--- config.mk ---
export PLATFORM = ihp-sg13g2
export DESIGN_NAME = hazard_ctrl_unit
export DESIGN_NICKNAME = d
export VERILOG_FILES = /design/src/rtl/hazard_pkg.sv /design/src/rtl/hazard_ctrl_unit_sat_counter.sv /design/src/rtl/hazard_ctrl_unit.sv
export SDC_FILE = /design/constraint.sdc
export NUM_CORES = 1
export LEC_CHECK = 0
export BUFFER_PORTS_ARGS = -buffer_cell sg13g2_buf_1
export CORE_MARGIN = 25
export CORE_UTILIZATION = 31
export DETAILED_ROUTE_END_ITERATION = 10
export HOLD_SLACK_MARGIN = 0.05
export PLACE_DENSITY_LB_ADDON = 0.08
export SKIP_CTS_REPAIR_TIMING = 1
export SLEW_MARGIN = 10
export SYNTH_ARGS = -nofsm -noshare
export SYNTH_HDL_FRONTEND = slang
export SYNTH_SLANG_ARGS = --single-unit
--- constraint.sdc ---
create_clock -name clk -period 1.9 [get_ports clk]
set_clock_uncertainty 0.2 [all_clocks]
set_input_delay 0.285 -clock clk [delete_from_list [all_inputs] [get_ports clk]]
set_output_delay 0.285 -clock clk [all_outputs]
set_load 0.01 [all_outputs]
--- src/rtl/hazard_pkg.sv ---
// hazard_pkg: pipeline stage indices and hazard FSM state shared by the hazard unit
package hazard_pkg;
  localparam int IF_S = 0;
  localparam int ID_S = 1;
  localparam int EX_S = 2;
  localparam int MEM_S = 3;
  localparam int WB_S = 4;
  localparam int NSTAGE = 5;
  typedef enum logic {IDLE, DIV_BUSY} hz_state_e;
endpackage

--- src/rtl/hazard_ctrl_unit_sat_counter.sv ---
// sat_counter: saturating up-counter with synchronous clear
module sat_counter #(
  parameter int W = 32
) (
  input  logic         clk,
  input  logic         rst,
  input  logic         clr,
  input  logic         inc,
  output logic [W-1:0] q
);
  logic [W-1:0] q_d, q_q;
  always_comb q_d = clr ? '0 : (inc && q_q != '1) ? q_q + 1'b1 : q_q;
  always_ff @(posedge clk) q_q <= rst ? '0 : q_d;
  assign q = q_q;
endmodule

--- src/rtl/hazard_ctrl_unit.sv ---
// hazard_ctrl_unit: pipeline stall/flush generation with multi-cycle divide hold and perf counters
module hazard_ctrl_unit
  import hazard_pkg::*;
#(
  parameter int DIV_LATENCY = 16,
  parameter int NUM_SRC = 2,
  parameter int CNT_W = 32
) (
  input  logic               clk,
  input  logic               rst,
  input  logic               branch_flush,
  input  logic               hzd_exe_to_id_A,
  input  logic [NUM_SRC-1:0] hzd_mem_to_exe,
  input  logic               buffer_stall,
  input  logic               div_start,
  input  logic               cnt_clr,
  output logic [NSTAGE-1:0]  stall,
  output logic [NSTAGE-1:0]  flush,
  output logic               div_busy,
  output logic [CNT_W-1:0]   stall_cnt,
  output logic [CNT_W-1:0]   flush_cnt
);
  hz_state_e state_q, state_d;
  logic [7:0] div_cnt_q, div_cnt_d;
  logic pend_flush_q, pend_flush_d;
  logic load_hz, jalr_hz, busy, flush_inc;
  always_comb begin
    load_hz = |hzd_mem_to_exe;
    jalr_hz = hzd_exe_to_id_A;
    busy = state_q == DIV_BUSY;
    stall = '0;
    flush = '0;
    flush_inc = 1'b0;
    state_d = state_q;
    div_cnt_d = div_cnt_q;
    pend_flush_d = pend_flush_q;
    if (busy) begin
      stall[EX_S:IF_S] = '1;
      flush[MEM_S] = 1'b1;
      div_cnt_d = div_cnt_q == 8'd0 ? 8'd0 : div_cnt_q - 8'd1;
      pend_flush_d = pend_flush_q | branch_flush;
      state_d = div_cnt_q == 8'd0 ? IDLE : DIV_BUSY;
    end else begin
      stall[IF_S] = load_hz | jalr_hz | buffer_stall;
      stall[ID_S] = load_hz | jalr_hz;
      stall[EX_S] = load_hz;
      flush[EX_S] = jalr_hz | branch_flush | pend_flush_q;
      flush[MEM_S] = load_hz;
      flush_inc = branch_flush | pend_flush_q;
      pend_flush_d = 1'b0;
      state_d = div_start ? DIV_BUSY : IDLE;
      div_cnt_d = div_start ? 8'(DIV_LATENCY - 1) : div_cnt_q;
    end
    if (rst) begin
      stall = '0;
      flush = '0;
      flush_inc = 1'b0;
    end
  end
  always_ff @(posedge clk) begin
    state_q <= rst ? IDLE : state_d;
    div_cnt_q <= rst ? 8'd0 : div_cnt_d;
    pend_flush_q <= rst ? 1'b0 : pend_flush_d;
  end
  assign div_busy = busy & ~rst;
  sat_counter #(.W(CNT_W)) u_stall_cnt (
    .clk(clk), .rst(rst), .clr(cnt_clr), .inc(stall[IF_S]), .q(stall_cnt)
  );
  sat_counter #(.W(CNT_W)) u_flush_cnt (
    .clk(clk), .rst(rst), .clr(cnt_clr), .inc(flush_inc), .q(flush_cnt)
  );
endmodule

==> qor.yml <==
run_status:
  status: "finished with violations"
  violations: "fanout limit"
clock_network:
  cts.sinks: 74
  h-tree-depth: 4
  cts_tree: "built"
  cts.path.max_buffers: 2
  cts_buffers: 17
  insertion_delay_ns: 0.30
  cts_root_buffer: "buf_8"
  cts.clk_slew.worst_paths_ns: 0.03
pwr:
  power.leakage_nw: 952
  pwr-share-clk: 0.443
  power_mw: 4.11
  p_per_area_mw_per_mm2: 428
  combPwrFrac: 0.034
  swShare: 0.160
  seqPwrFrac: 0.522
  p_sw_mw: 0.660
  p_int_mw: 3.45
  vdd_drop_max_v: 0.00549
logic_synthesis:
  synth_area_mm2: 0.00768
  ys_warn_count: 1
  yosys.area.top_type_share: 0.472
  synth.area.top_cells: "dfrbpq_1, a21oi_1, nor2_1"
  syn_avg_cell_area_um2: 15.7
  yosysSeqAreaShare: 0.472
  synth_top_area_cell: "dfrbpq_1"
  synth-seq-cells: 74
  synth.distinct_cells: 32
  netlist_instances: 490
placement:
  dpl.cell_count: 644
  dpl.hpwl_um: 13300
  numPortBuffers: 78
  place.gp.congestion: 0.523
drt:
  wl_per_cell_um: 25.5
  drc: 0
  postRouteAntennaNets: 0
  drt_first_pass_iters: 4
  via_per_inst: 5.62
  vias: 3773
  drtIter0Drc: 193
  wl_um: 17100
sta:
  setup_tns_ns: 0
  slew_viol_final: 0
  rsz0062_at_grt: "false"
  relSlewSlack: 0.831
  drv_fanout: 1
  setup_viol: 0
  fmax_mhz: 566
  period_minus_slack_ns: 1.77
  period_share: 0.930
  finalHoldViolations: 0
  tightest_slew_ns: 0.424
worst_setup_path:
  arrival_ns: 1.28
  r2r_end: "u_flush_cnt.q[30]$_SDFFE_PP0P_"
  critPathLaunchType: "register"
  path_class: "reg -> out"
  end_kind: "output pin"
  regToRegSetupSlack_ns: 0.16
  ff2ff_path_depth: 5
  timing.rr.start: "u_flush_cnt.q[5]$_SDFFE_PP0P_"
  worstPathRequired_ns: 1.41
  path_max_fanout: 8
final_layout:
  multi_input_area_mm2: 0.00359
  drive_above_1_share: 0.0492
  fin_cells: 671
  area_delta_synth_final_pct: 25.3
  final_nets: 676
  antenna_cells: 0
  fillers: 1543
  seqCellArea_mm2: 0.00363
grt:
  track_usage: 0.0553
  grt_max_degree: 17
  antenna_found_initial: 0
  grt_pass1_vias: 3880
  grt.overflow.total: 0
  grt_pass1_wl_um: 26400
die:
  initial_core_util: 0.317
  die_h_um: 207
  taps: 0
  dieArea_mm2: 0.0430
  fp.coreArea_mm2: 0.0243
  ios: 84
  die_x_um: 207
  rows: 41
min_path:
  whs_path_depth: 3
  holdPathEnd: "div_cnt_q[0]$_SDFFE_PP0P_"
  hold_path.class: "in -> reg"
  min_from: "div_start"
flow_run:
  drv_cap: 0
## cells in the mapped netlist
cell type / number
nand2b_1: 4
xnor2_1: 6
nor4_1: 8
nand4_1: 22
buf_1: 24
buf_8: 1
nand2_1: 20
tielo: 1
a21oi_1: 46
and4_1: 12
or4_1: 4
nor2b_1: 6
nor3_2: 2
or3_1: 23
or2_1: 8
dfrbpq_1: 74
and2_1: 18
mux2_1: 15
or2_2: 2
inv_1: 27
tiehi: 1
nor2_1: 49
buf_4: 2
a21o_1: 7
and3_1: 8
nand3_1: 27
buf_2: 10
a221oi_1: 3
nor4_2: 3
o21ai_1: 34
nor2_2: 1
nor3_1: 22
## power groups by stage
stage | clock network, mW | registers, mW | logic [mW]
detailed placement | 0 | 2.17 | 0.140
global route | 1.93 | 2.15 | 0.163
CTS | 1.86 | 2.15 | 0.140
floorplan | 0 | 2.16 | 0.103
global placement | 0 | 2.17 | 0.139
finish | 1.82 | 2.15 | 0.141
## stage by stage
| step | utilization | instance area (um^2) | hold slack, ns | setup slack, ns |
|---|---|---|---|---|
| floorplan | - | 8240 | 0.0675 | 0.302 |
| global placement | 0.362 | 8790 | 0.0861 | 0.170 |
| detailed placement | 0.362 | 8790 | 0.0867 | 0.134 |
| CTS | 0.395 | 9570 | 0.0392 | 0.0438 |
| global route | 0.397 | 9620 | 0.0614 | 0.00563 |
| finish | 0.397 | 9620 | 0.0572 | 0.133 |
## layer usage
metal / part of all wire / routed length (um) / up-vias / global-route usage
Metal5: 0 / 0 / - / 0
Metal4: 0.0085 / 145 / 0 / 0
Metal3: 0.45 / 7620 / 24 / 0.0893
Metal2: 0.55 / 9350 / 1682 / 0.137
Metal1: - / - / 2067 / -
## cells in the final DEF (no fill, tap or decap), drive strengths merged, types with 5 or more instances in the layout
cell type,synthesis,final
nor2b,6,6
or2,10,10
nand3,27,27
tielo,1,5
a21o,7,7
nor4,11,11
buf,37,135
and3,8,8
and2,18,18
nor3,24,24
and4,12,12
or3,23,23
dfrbpq,74,74
a21oi,46,46
inv,27,33
tiehi,1,74
o21ai,34,34
mux2,15,15
nand4,22,22
nand2,20,20
xnor2,6,6
nor2,50,50
## sequential cells by signal (all words and copies together) (netlist names)
signal and flops:
u_flush_cnt.q 32, u_stall_cnt.q 32, div_cnt_q 8, busy 1, pend_flush_q 1
## worst max-delay path, cell delays in order (launching register included)
cell      delay [ns]
dfrbpq_1        0.25
nor4_2          0.18
a21o_1          0.18
inv_1           0.12
buf_1           0.14
buf_1           0.11
## worst max-delay path by stage
stage                                from                        endpoint  slack (ns)  cells past startpoint
after floorplan                       rst  u_flush_cnt.q[14]$_SDFFE_PP0P_        0.30                      8
after global placement                rst  u_flush_cnt.q[30]$_SDFFE_PP0P_        0.17                      7
after detailed placement              rst  u_flush_cnt.q[30]$_SDFFE_PP0P_        0.13                      7
after CTS                 busy$_SDFF_PP0_                        stall[0]        0.04                      5
after global routing      busy$_SDFF_PP0_                        stall[0]       0.006                      5
final                     busy$_SDFF_PP0_                        stall[0]        0.13                      5
## logic make-up after synthesis
kind of cell | Yosys count | synth area share
buf+inv | 64 | 0.0605
mux | 15 | 0.0355
compound gates | 90 | 0.112
flops | 74 | 0.472
simple gates | 239 | 0.307
xor+xnor | 6 | 0.0113
other cells | 2 | 0.00189
## layout make-up
class	count	share of cell area
flip-flops and latches	74	0.377
multi-input cells	350	0.374
repair buffers	118	0.0932
clock buffers	17	0.0779
tie cells	79	0.0596
inverters	27	0.0153
clock inverters	6	0.00340
Note: power is estimated with default switching activity, not from simulation.
